<file path="config.mk">
export PLATFORM = asap7
export DESIGN_NAME = mmio_timer
export DESIGN_NICKNAME = d
export VERILOG_FILES = /design/src/rtl/mmio_timer.sv
export SDC_FILE = /design/constraint.sdc
export NUM_CORES = 1
export LEC_CHECK = 0
export ABC_AREA = 1
export BUFFER_PORTS_ARGS = -buffer_cell BUFx3_ASAP7_75t_R
export CAP_MARGIN = 20
export CORE_MARGIN = 1.2
export CORE_UTILIZATION = 30
export CORNER = TC
export CTS_CLUSTER_SIZE = 30
export DETAILED_ROUTE_END_ITERATION = 12
export HOLD_SLACK_MARGIN = 15.0
export PLACE_DENSITY = 0.54
export SETUP_SLACK_MARGIN = 15.0
export SLEW_MARGIN = 20
export SYNTH_ARGS = -nofsm -noshare
export SYNTH_HDL_FRONTEND = slang
export SYNTH_SLANG_ARGS = --single-unit
</file>
<file path="constraint.sdc">
# times in ps, capacitances in fF
create_clock -name clk -period 480 [get_ports clk]
set_input_delay 48 -clock clk [delete_from_list [all_inputs] [get_ports clk]]
set_output_delay 48 -clock clk [all_outputs]
set_load 3 [all_outputs]
</file>
<file path="src/rtl/mmio_timer.sv">
// mmio_timer: memory-mapped prescaled 32-bit timer with compare, sticky
// match flag and level irq. Ports: clk, rst_n, a, write_byte_enable, we,
// wd in; rd, hit, irq out. rd/hit are combinational from a.
module mmio_timer #(
  parameter logic [31:0] BASE_ADDR = 32'hFFFF_0000
) (
  input  logic        clk,
  input  logic        rst_n,
  input  logic [31:0] a,
  input  logic [3:0]  write_byte_enable,
  input  logic        we,
  input  logic [31:0] wd,
  output logic [31:0] rd,
  output logic        hit,
  output logic        irq
);

  localparam logic [2:0] OFF_CTRL   = 3'd0;
  localparam logic [2:0] OFF_STATUS = 3'd1;
  localparam logic [2:0] OFF_COUNT  = 3'd2;
  localparam logic [2:0] OFF_CMP    = 3'd3;
  localparam logic [2:0] OFF_PRE    = 3'd4;

  logic        en;
  logic        autoreload;
  logic        irq_en;
  logic        pending;
  logic [31:0] count;
  logic [31:0] compare;
  logic [15:0] prescale;
  logic [15:0] pcnt;

  logic [2:0]  sel;
  logic [3:0]  be;
  logic        wr;
  logic        any_be;
  logic        tick;
  logic        match;
  logic        ctl_wr;
  logic        cnt_wr;
  logic        cmp_wr;
  logic        pre_wr;
  logic        sts_clr;
  logic        unused_addr;

  function automatic logic [31:0] merge(
    input logic [31:0] old,
    input logic [31:0] nw,
    input logic [3:0]  lanes
  );
    logic [31:0] r;
    r = old;
    for (int i = 0; i < 4; i++) begin
      if (lanes[i]) r[8*i +: 8] = nw[8*i +: 8];
    end
    return r;
  endfunction

  assign unused_addr = ^a[1:0];

  assign hit    = (a[31:5] == BASE_ADDR[31:5]);
  assign sel    = a[4:2];
  assign be     = write_byte_enable;
  assign any_be = |be;
  assign wr     = we & hit;

  assign ctl_wr  = wr && (sel == OFF_CTRL);
  assign cnt_wr  = wr && (sel == OFF_COUNT) && any_be;
  assign cmp_wr  = wr && (sel == OFF_CMP);
  assign pre_wr  = wr && (sel == OFF_PRE) && any_be;
  assign sts_clr = wr && (sel == OFF_STATUS)
                   && be[0] && wd[0];

  // tick and match decisions use pre-edge register values
  assign tick  = en && (pcnt == prescale);
  assign match = (count == compare);

  assign irq = pending & irq_en;

  always_comb begin
    rd = '0;
    if (hit) begin
      unique case (sel)
        OFF_CTRL:   rd = {29'd0, irq_en, autoreload, en};
        OFF_STATUS: rd = {31'd0, pending};
        OFF_COUNT:  rd = count;
        OFF_CMP:    rd = compare;
        OFF_PRE:    rd = {16'd0, prescale};
        default:    rd = '0;
      endcase
    end
  end

  always_ff @(posedge clk or negedge rst_n) begin
    if (!rst_n) begin
      en         <= 1'b0;
      autoreload <= 1'b0;
      irq_en     <= 1'b0;
    end else if (ctl_wr && be[0]) begin
      en         <= wd[0];
      autoreload <= wd[1];
      irq_en     <= wd[2];
    end
  end

  always_ff @(posedge clk or negedge rst_n) begin
    if (!rst_n) begin
      compare <= '0;
    end else if (cmp_wr) begin
      compare <= merge(compare, wd, be);
    end
  end

  always_ff @(posedge clk or negedge rst_n) begin
    if (!rst_n) begin
      prescale <= '0;
    end else if (pre_wr) begin
      if (be[0]) prescale[7:0]  <= wd[7:0];
      if (be[1]) prescale[15:8] <= wd[15:8];
    end
  end

  // a prescale write restarts the divider so the new period is exact
  always_ff @(posedge clk or negedge rst_n) begin
    if (!rst_n) begin
      pcnt <= '0;
    end else if (pre_wr || tick) begin
      pcnt <= '0;
    end else if (en) begin
      pcnt <= pcnt + 16'd1;
    end
  end

  // a CPU write to COUNT overrides the tick and suppresses its match
  always_ff @(posedge clk or negedge rst_n) begin
    if (!rst_n) begin
      count <= '0;
    end else if (cnt_wr) begin
      count <= merge(count, wd, be);
    end else if (tick) begin
      if (match && autoreload) count <= '0;
      else                     count <= count + 32'd1;
    end
  end

  // set beats a same-edge write-1-to-clear
  always_ff @(posedge clk or negedge rst_n) begin
    if (!rst_n) begin
      pending <= 1'b0;
    end else if (tick && !cnt_wr && match) begin
      pending <= 1'b1;
    end else if (sts_clr) begin
      pending <= 1'b0;
    end
  end

endmodule

</file>
# Word-level counts from Yosys, hierarchy flattened
# Cells that the tools add are included.
word_totals:
  register_bits: 100
  latchBits: 0
  ramBits: 0
  romBits: 0
  inputBits: 71
  word_cells: 74
  memories: 0
op_classes:
  n_addsub: 2
  n_mul: 0
  div: 0
  n_lt_le_gt_ge: 0
  n_eq_ne: 11
  shift: 0
  muxes: 13
  bitwise_logic: 2
  reduce_logical: 31
ops:
  columns: ["cell", "n"]
  rows:
  - ["32-bit one-hot mux with 5 select lines", 1]
  - ["32-bit 2-to-1 mux", 4]
  - ["32-bit by 1-bit adder with 32-bit output, second input constant", 1]
  - ["32-bit == test", 1]
  - ["16-bit 2-to-1 mux", 2]
  - ["8-bit 2-to-1 mux", 4]
  - ["27-bit == test, second input constant", 1]
  - ["2-bit AND reduction", 10]
  - ["16-bit by 1-bit adder with 16-bit output, second input constant", 1]
  - ["16-bit == test", 1]
  - ["1-bit logical AND", 14]
  - ["2-bit != test, second input constant", 4]
  - ["3-bit by 2-bit == test with 1-bit output, second input constant", 2]
  - ["2-bit nonzero test", 3]
  - ["4-bit OR reduction", 1]
  - ["3-bit by 1-bit == test with 1-bit output, second input constant", 1]
  - ["3-bit == test, second input constant", 1]
  - ["3-bit logical NOT", 1]
  - ["1-bit AND", 2]
  - ["1-bit 2-to-1 mux", 2]
  - ["1-bit logical NOT", 1]
  - ["1-bit logical OR", 1]

# Logic depth before layout (Yosys ltp)
# Gate-level depths: netlist of run 1.
depth:
  depth_word: 8
  mapped_depth: 12
  ltp_nobuf: 11

# Least setup slack after synthesis of run 1
# OpenSTA, ideal clock, no wires.
synth_path:
  path_type: "reg-to-reg"
  startpoint: "register pcnt[4]"
  endpoint: "register count[2]"
  setup_ps: 27.8
  arrival_time_ps: 301.3
  required_time_ps: 452.2
  slack_ps: 150.9
  stages_incl_launch_ff: 11
  n_path_buf: 1
  synth_period_minus_slack_ps: 329.1
  cell_sequence: "DFFASRHQNx1 -> XOR2x2 -> NOR2x1 -> NAND2x1 -> NOR2x1 -> NAND3x2 -> NOR2x2 -> INVx5 -> BUFx6f -> OAI21x1 -> AOI21x1"
synth_between:
  elab_chain_cells: 4
synth_lines:
  columns: ["element", "line", "rtl"]
  rows:
  - ["start: declaration", "31", "logic [15:0] pcnt;"]
  - ["start signal: assignment", "130", "pcnt <= pcnt + 16'd1;"]
  - ["16-bit == test", "75", "assign tick = en && (pcnt == prescale);"]
  - ["1-bit logical AND", "75", null]
  - ["2-bit nonzero test (no source line)", null, null]
  - ["2-bit AND reduction (no source line)", null, null]
  - ["end signal: assignment", "139", "count <= merge(count, wd, be);"]
  - ["end signal: assignment", "142", "else count <= count + 32'd1;"]
  - ["end: declaration", "28", "logic [31:0] count;"]
# No other way between the ends.
# A chain may end at the register's enable or synchronous reset.

# Final worst setup path of run 1
layout_path:
  startpoint: "register pcnt[10]"
  endpoint: "register count[29]"
# Same word-level chain as after synthesis.

==> reports/results.tsv, run 1 <==
metric	value	unit
adder-cell share of the synthesized area	0	%
nets	1272	
RSZ-0062 raised after global routing	false	
height of the die	22.67	um
vias in the first global route	8306	
Ports	105	
CTS tree	built	
Worst R2R Setup Slack	112	ps
H-Tree Depth	3	
area grow syn2layout	16.87	%
diodes inserted	0	
post-route cell area	144.1	sq um
Most used DFF post-synth	DFFASRHQNx1	
Max Transition Viols Final	0	
Cells after Synth	968	
xor and xnor area share after synthesis	10.85	%
FP Rows	74	
Compound-Gate Fraction of Synth Area	17.49	%
final setup fails	0	
Post-synth ARST share	100.0	%
largest cells by area after synthesis	DFFASRHQNx1, XOR2x2, NOR2x1, NAND2x1, AOI21x1	
GRT Total Usage	7.093	%
Worst EP arrival	419	ps
Crit Path Max Fanout	19	
Final Hold Fails	0	
top cell type's share of synthesized area	30.75	%
leakage power	126.1	nW
Seq cells post-synth	100	
post-synthesis cell area	123.3	sq um
Iter 0 DRT Violations	106	
CORE AREA	403.5	sq um
CP endpoint kind	flip-flop	
full die area	513.9	sq um
Max Clock Skew	6.431	ps
worst rel slew slack	28.38	%
CTS Buf Count	9	
cell taking the most area after synthesis	DFFASRHQNx1	
Mean Syn Cell Area	0.1273	sq um
clk sinks	100	
WL/cell	2.182	um
PwrDens	2370	mW/mm^2
Hold Crit Class	input port to flip-flop	
worst vdd ir	1.363	mV
Ys Warns	1	
simple-gate share of the synthesized area	33.21	%
PortBufs	102	
clock buffer depth	2	
number of distinct library cells after synthesis	35	
Reg area	37.91	sq um
setup TNS	0	ps
final WL	2955	um
status	complete, no violations	
type of origin of the critical path	flip-flop	
fin crit period	368.3	ps
Starting Density	30.55	%
period utilisation layout	76.73	%
worst slack, placed	86.30	ps
Vias per Instance	6.628	
post-placement cell area	138.6	sq um
final worst slack	111.7	ps
first-pass GRT wire length	4546	um
Multi-input gate area	75.87	sq um
clock-pin transition on the worst setup and hold timing paths	33	ps
via count	8974	
worst skew pair latency	72	ps
largest net degree at the start of global routing	101	
fmax	2715	MHz
DRC	0	
Max Cap Violations	0	
Die Wd	22.67	um
largest family of logic cells by synthesized area	simple AND/OR/NAND/NOR gates	
share of layout cells above drive strength 1	29.35	%
routability cong.	0.5660	
required time worst endpoint	531	ps
Final ANT Viol Nets	0	
Worst-Margin Slew	229.2	ps
post-synthesis sequential area ratio	30.75	%
Pre-antenna DRT Iters	2	
FILL cells	2101	
Root Driver	BUFx4	
grt ovf	0	
HPWL Detailed	2210	um
Crit Path Category	flip-flop to flip-flop	
==> worst max-delay path, stage by stage, from the launching register on <==
cell         delay [ps]
DFFASRHQNx1          92
XOR2x1               37
NOR2x1               15
NAND2x1              11
NOR2x1               22
NAND3x2              27
NOR2x2               24
BUFx3                59
NOR3x1               30
AOI21x1              19
==> per-stage QoR <==
| step | util [%] | hold WS (ps) | power, W | std cells |
|---|---|---|---|---|
| floorplan | - | 26.84 | 0.0001545 | 1067 |
| global placement | 34.34 | 76.34 | 0.0001793 | 1290 |
| detailed placement | 34.34 | 76.31 | 0.0001792 | 1290 |
| CTS | 35.68 | 15.20 | 0.0003440 | 1353 |
| global route | 35.70 | 16.54 | 0.0003548 | 1354 |
| finish | 35.70 | 21.91 | 0.0003414 | 1354 |
==> report_power, final <==
group	switching [W]	internal, W	total, W	leakage [nW]
clock	0.0000914	0.0000706	0.000162	2.59
combinational	0.0000293	0.0000185	0.0000480	109
sequential	0.0000000000543	0.000131	0.000131	14.0
==> final timing paths <==
path                                            end                    start  cells after the start
min in group asynchronous  prescale[13]$_DFFE_PN0P_                    rst_n                      3
max in group asynchronous     count[19]$_DFFE_PN0P_                    rst_n                      3
hold / removal              prescale[3]$_DFFE_PN0P_                    wd[3]                      4
hold reg to reg             compare[25]$_DFFE_PN0P_  compare[25]$_DFFE_PN0P_                      2
setup / recovery              count[29]$_DFFE_PN0P_     pcnt[10]$_DFFE_PN0P_                      9
setup reg to reg              count[29]$_DFFE_PN0P_     pcnt[10]$_DFFE_PN0P_                      9
==> cell usage in the layout (no fill, tap or decap), types with 2 or more instances in the layout <==
cell	n
BUFx10	3
NAND3x2	4
AND2x2	57
AOI21x1	70
TIEHIx1	100
INVx3	3
AO32x1	3
NOR2x2	3
INVx2	7
NAND2x2	2
NOR2x1	115
XOR2x2	79
AND2x4	2
INVx1	124
DFFASRHQNx1	100
NAND2x1	98
BUFx4	9
BUFx2	48
AO21x1	61
OR3x1	3
OA21x2	17
AO221x1	2
BUFx3	112
XOR2x1	4
AND3x1	71
AND4x1	7
INVx4	2
NAND3x1	7
AO22x1	30
NOR3x1	40
OAI21x1	15
==> timing repair <==
| action | 4_1_cts | 5_1_grt |
|---|---|---|
| endpoints found under the hold margin | 84 | 1 |
| gates resized for setup | 0 | 0 |
| hold buffers | 47 | 1 |
| setup buffers | 0 | 0 |
==> synth_stat cells, types with 3 or more instances <==
library cell,count
INVx1,124
NOR2x1,115
DFFASRHQNx1,100
NAND2x1,98
XOR2x2,79
AND3x1,71
AOI21x1,70
AO21x1,61
AND2x2,57
NOR3x1,40
AO22x1,30
BUFx2,24
OA21x2,17
OAI21x1,15
AND4x1,7
INVx2,7
NAND3x1,7
BUFx3,6
BUFx4f,5
NAND3x2,4
XOR2x1,4
AO32x1,3
BUFx6f,3
INVx3,3
NOR2x2,3
OR3x1,3
==> cells by family (layout without fill, tap and decap cells) <==
kind of cell	after synthesis	after routing
compound gates	198	198
xor+xnor	83	83
buf+inv	173	312
flops	100	100
other cells	1	100
simple gates	413	413
==> metal layers <==
layer	vias up	track usage (%)	routed length [um]
M1	3470	-	-
M2	5047	17.13	1254
M3	398	13.80	1401
M4	59	2.303	238
M5	0	1.335	61
M6	0	0	0
M7	-	0	0
==> flip-flops by register name, summed over array words and instances (netlist names) <==
register,flops
compare,32
count,32
pcnt,16
prescale,16
autoreload,1
en,1
irq_en,1
pending,1
==> cell type report <==
| type | count | share of cell area (%) |
|---|---|---|
| clock buffers | 13 | 1.184 |
| clock inverters | 3 | 0.2024 |
| inverters | 135 | 4.271 |
| multi-input cells | 694 | 52.67 |
| flip-flops and latches | 100 | 26.31 |
| well taps | 148 | 2.996 |
| tie cells | 100 | 3.036 |
| repair buffers | 161 | 9.331 |
Note: power is estimated with default switching activity, not from simulation.
==> run 2, diff against run 1 <==
- PLACE_DENSITY: 0.54 -> 0.56
- clock period: 480 -> 325 ps (I/O delays scaled with it)
==> run 2 against run 1 <==
Highest routed layer unchanged. Clock skew decreased by 0.11 ps. Hold slack got worse by 1.2 ps. Clock-buffer cell count increased by 1. Sequential power increased by 48%. Worst setup slack got worse by 97 ps. Maximum frequency increased by 19%. Total power increased by 46%. Non-clock buffer count increased by 129. Cell area increased by 8.4%. Utilization increased by 3.0 points. Die area unchanged.
==> reports/results.tsv, run 2 (synthesis results as in run 1) <==
metric	value	unit
via count	9559	
Ports	105	
Final Hold Fails	0	
height of the die	22.67	um
Hold Crit Class	input port to flip-flop	
final setup fails	0	
Max Transition Viols Final	0	
Final ANT Viol Nets	0	
CORE AREA	403.5	sq um
Max Cap Violations	0	
CTS tree	built	
Hold Path End	compare[24]$_DFFE_PN0P_	
share of layout cells above drive strength 1	37.30	%
PortBufs	102	
hold path depth	4	
DRC	0	
worst vdd ir	2.058	mV
FP Rows	74	
crit-path max cell delay	75	ps
final worst slack	14.36	ps
worst slack, placed	3.724	ps
area grow syn2layout	26.71	%
GRT Total Usage	7.474	%
final WL	3127	um
status	complete, no violations	
leakage power	150.4	nW
Worst EP arrival	362	ps
setup TNS	0	ps
Max Clock Skew	6.325	ps
period utilisation layout	95.58	%
Crit Reg-Reg Endpoint	count[26]$_DFFE_PN0P_	
HPWL Detailed	2323	um
PwrDens	3192	mW/mm^2
Starting Density	30.55	%
CP endpoint kind	flip-flop	
Vias per Instance	6.446	
Worst R2R Setup Slack	14	ps
Crit Path Max Fanout	23	
type of origin of the critical path	flip-flop	
Die Wd	22.67	um
Iter 0 DRT Violations	120	
commonest non-fill, non-tap cell in the layout	BUFx3	
vias in the first global route	9154	
required time worst endpoint	377	ps
R2R depth	9	
Crit Path Category	flip-flop to flip-flop	
RSZ-0062 raised after global routing	true	
diodes inserted	0	
most frequent cells in the layout	BUFx3, INVx1, NOR2x1, BUFx2	
WL/cell	2.109	um
fin crit period	310.6	ps
Pre-antenna DRT Iters	3	
routability cong.	0.5592	
first-pass GRT wire length	4811	um
clock-pin transition on the worst setup and hold timing paths	32	ps
worst reg2reg startpoint	pcnt[5]$_DFFE_PN0P_	
largest net degree at the start of global routing	48	
fmax	3219	MHz
nets	1401	
CTS Buf Count	9	
grt ovf	0	
Worst-Margin Slew	135.2	ps
Hold Path Origin	write_byte_enable[3]	
CP Cell Sequence	XOR2x2, NOR2x1, NAND2x1, NOR2x1, NAND3x2, NOR2x2, BUFx10, NOR3x1, AOI21x1	
H-Tree Depth	3	
largest registers	compare x32, count x32	
full die area	513.9	sq um
worst skew pair latency	71	ps
clock buffer depth	2	
CP most frequent cell	NOR2x1	
Root Driver	BUFx4	
clk sinks	100	
Final Util	38.71	%
worst rel slew slack	57.75	%
critical path's slowest cell	DFFASRHQNx1	
## run 2: cell types whose count changed in the layout (fill, tap and decap cells not counted), sizes merged
cell	delta
INV	-1
BUF	+130
## run 2: per-stage QoR
stage | area, sq um | instances | total power (W) | hold WS (ps)
5_1_grt | 156.2 | 1483 | 0.0005188 | 15.02
2_1_floorplan | 127.9 | 1067 | 0.0002281 | 11.34
3_5_place_dp | 143.5 | 1340 | 0.0002660 | 52.00
3_3_place_gp | 143.5 | 1340 | 0.0002658 | 52.54
6_report | 156.2 | 1483 | 0.0004986 | 20.70
4_1_cts | 154.3 | 1471 | 0.0005034 | 15.26
## run 2: metal layers
layer	GRT usage [%]	vias to the layer above	wire length, um
M7	0	-	0
M6	0	0	0
M5	1.602	0	73
M4	1.735	60	218
M3	15.77	396	1585
M2	17.04	5374	1250
M1	-	3729	-
## run 2: worst max path at each step
stage                           from               endpoint  slack, ps  depth (start not counted)
2_1_floorplan    pcnt[4]$_DFFE_PN0P_   count[2]$_DFFE_PN0P_         -2                         10
3_3_place_gp                    a[5]  count[24]$_DFFE_PN0P_          4                         12
3_5_place_dp     pcnt[2]$_DFFE_PN0P_  count[25]$_DFFE_PN0P_          4                          9
4_1_cts         count[1]$_DFFE_PN0P_  count[20]$_DFFE_PN0P_         14                          9
5_1_grt        count[12]$_DFFE_PN0P_  count[20]$_DFFE_PN0P_          3                         11
6_report         pcnt[5]$_DFFE_PN0P_  count[26]$_DFFE_PN0P_         14                          9
## run 2: power by group
part	internal (W)	leakage [nW]	switching, W	total [W]
Clock	0.0000950	2.27	0.000128	0.000223
Combinational	0.0000348	134	0.0000461	0.0000810
Sequential	0.000194	14.0	0.0000000000498	0.000194
Total	0.000324	150	0.000174	0.000499
## run 2: timing repair
item,in CTS,in global routing
setup endpoints to repair,24,39
endpoints found under the hold margin,112,5
hold buffers,100,3
pin swaps,8,17
gates cloned,3,0
gates resized for setup,10,18
setup buffers,12,9
## run 2: layout make-up
cell class / instances / area, sq um
clock buffers: 14 / 1.648
multi-input cells: 694 / 76.53
tie cells: 100 / 4.374
well taps: 148 / 4.316
repair buffers: 290 / 25.00
inverters: 135 / 6.240
flip-flops and latches: 100 / 37.91
clock inverters: 2 / 0.1750
fillers: 2105 / 247.3
## run 2: critical path: cells and delay by family, from the launching register on
family	cells	cell delay [ps]
compound gates	1	16
xor+xnor	1	36
buf+inv	1	36
simple gates	6	108
flops	1	75
==> run 3, diff against run 2 <==
- REMOVE_ABC_BUFFERS: default -> 1
- SLEW_MARGIN: 20 -> default
==> run 3 against run 2 <==
Cell count stayed put. Global-route usage is 0.20 points lower. Sequential cell count stayed put. Hold slack worse by 0.97 ps. Combinational power decreased by 2%. Clock skew fell by 0.58 ps. Worst setup slack improved by 1.7 ps. Maximum frequency is 0.56% higher. Sequential share of layout area is essentially flat. Non-clock buffer count did not move. Die area unchanged. Largest power group unchanged.
==> reports/results.tsv, run 3 (synthesis results as in run 1) <==
metric	value	unit
Vias per Instance	6.458	
Ports	105	
hold path depth	5	
FP Rows	74	
CP Cell Sequence	XOR2x2, NOR2x1, NAND2x1, NOR2x1, NAND2x1, NOR2x1, AOI21x1, BUFx6f, BUFx12f, AOI21x1, AOI21x1	
CTS tree	built	
clk sinks	100	
total power draw	0.0004810	W
Final Util	38.72	%
Final Non-Filler Cells	1483	
height of the die	22.67	um
via count	9577	
Starting Density	30.55	%
largest registers	compare x32, count x32	
worst slack, placed	7.016	ps
H-Tree Depth	3	
routability cong.	0.5552	
Max Clock Skew	5.741	ps
crit-path max cell delay	77	ps
commonest non-fill, non-tap cell in the layout	BUFx3	
Root Driver	BUFx4	
M3 WL post-DR	1519	um
routed wl M4	195	um
WL/cell	2.062	um
worst rel slew slack	47.02	%
Iter 0 DRT Violations	119	
fin crit period	308.9	ps
nets	1401	
final setup fails	0	
worst skew pair latency	70	ps
PwrDens	3079	mW/mm^2
worst vdd ir	2.236	mV
Worst EP arrival	360	ps
Max Transition Viols Final	0	
most frequent cells in the layout	BUFx3, INVx1, NOR2x1, DFFASRHQNx1, TIEHIx1	
fmax	3237	MHz
wl on M2	1258	um
largest net degree at the start of global routing	42	
GRT Total Usage	7.275	%
leakage power	151.2	nW
clock buffer depth	2	
dpl cells	1357	
Final ANT Viol Nets	0	
area grow syn2layout	26.75	%
FILL cells	2119	
final WL	3058	um
Crit Path Max Fanout	7	
diodes inserted	0	
grt ovf	0	
Final Hold Fails	0	
final worst slack	16.09	ps
R2R depth	11	
setup TNS	0	ps
HPWL Detailed	2374	um
status	complete, no violations	
Hold Crit Class	input port to flip-flop	
Die Wd	22.67	um
CP endpoint kind	flip-flop	
Max Cap Violations	0	
clock-pin transition on the worst setup and hold timing paths	33	ps
critical path's slowest cell	DFFASRHQNx1	
full die area	513.9	sq um
Crit Path Category	flip-flop to flip-flop	
vias in the first global route	9206	
RSZ-0062 raised after global routing	true	
share of layout cells above drive strength 1	36.78	%
DRC	0	
first-pass GRT wire length	4753	um
CORE AREA	403.5	sq um
uppermost layer routed	M5	
period utilisation layout	95.05	%
type of origin of the critical path	flip-flop	
required time worst endpoint	376	ps
CTS Buf Count	9	
Worst-Margin Slew	169.5	ps
PortBufs	102	
Pre-antenna DRT Iters	4	
## run 3: cell count changes in the layout (fill, tap and decap cells not counted), moves of 2 or more
cell     change
BUFx10       -5
BUFx12f      +2
BUFx2       -10
BUFx3        +8
NAND2x1      +5
NAND2x2      -5
## run 3: power breakdown
part	internal, W	total [W]	switching, W
registers	0.000194	0.000194	0.0000000000483
logic	0.0000336	0.0000794	0.0000456
clock network	0.0000644	0.000208	0.000143
## run 3: timing repair
item | 4_1_cts | 5_1_grt
setup buffers | 1 | 13
gates resized for setup | 3 | 21
setup endpoints to repair | 40 | 42
gates cloned | 0 | 2
pin swaps | 1 | 7
endpoints found under the hold margin | 115 | 0
hold buffers | 94 | 0
## run 3: metal layers
| metal | GRT usage [%] | vias to the layer above |
|---|---|---|
| M4 | 1.583 | 72 |
| M5 | 1.421 | 0 |
| M6 | 0 | 0 |
| M3 | 15.01 | 409 |
| M2 | 17.21 | 5368 |
| M7 | 0 | - |
| M1 | - | 3728 |
## run 3: final cells by class
class                   instances  area [sq um]  share of cell area, %
clock buffers                  10        0.9914                 0.6345
clock inverters                 6        0.8019                 0.5132
inverters                     135         6.182                  3.956
multi-input cells             694         76.28                  48.82
flip-flops and latches        100         37.91                  24.26
well taps                     148         4.316                  2.762
tie cells                     100         4.374                  2.799
repair buffers                290         25.40                  16.25
## run 3: path summary, 6_finish.rpt
| kind | start | to | slack, ps |
|---|---|---|---|
| setup / recovery | count[0]$_DFFE_PN0P_ | count[29]$_DFFE_PN0P_ | 16 |
| hold / removal | wd[15] | compare[15]$_DFFE_PN0P_ | 20 |
| setup reg to reg | count[0]$_DFFE_PN0P_ | count[29]$_DFFE_PN0P_ | 16 |
| hold reg to reg | compare[27]$_DFFE_PN0P_ | compare[27]$_DFFE_PN0P_ | 76 |
| max in group asynchronous | rst_n | compare[24]$_DFFE_PN0P_ | 230 |
| min in group asynchronous | rst_n | prescale[10]$_DFFE_PN0P_ | 21 |
## run 3: stage by stage
stage | cell area (sq um) | hold WS [ps]
detailed placement | 145.0 | 52.06
global placement | 145.0 | 52.96
global route | 156.3 | 15.03
floorplan | 124.3 | 11.34
finish | 156.3 | 19.73
CTS | 153.8 | 15.80
## run 3: worst max-delay path: cells and delay by family, from the launching register on
family / cells / cell delay [ps]
AO/OA/AOI/OAI: 3 / 41
XOR/XNOR: 1 / 41
flip-flops: 1 / 77
AND/OR/NAND/NOR: 5 / 78
buffers and inverters: 2 / 47
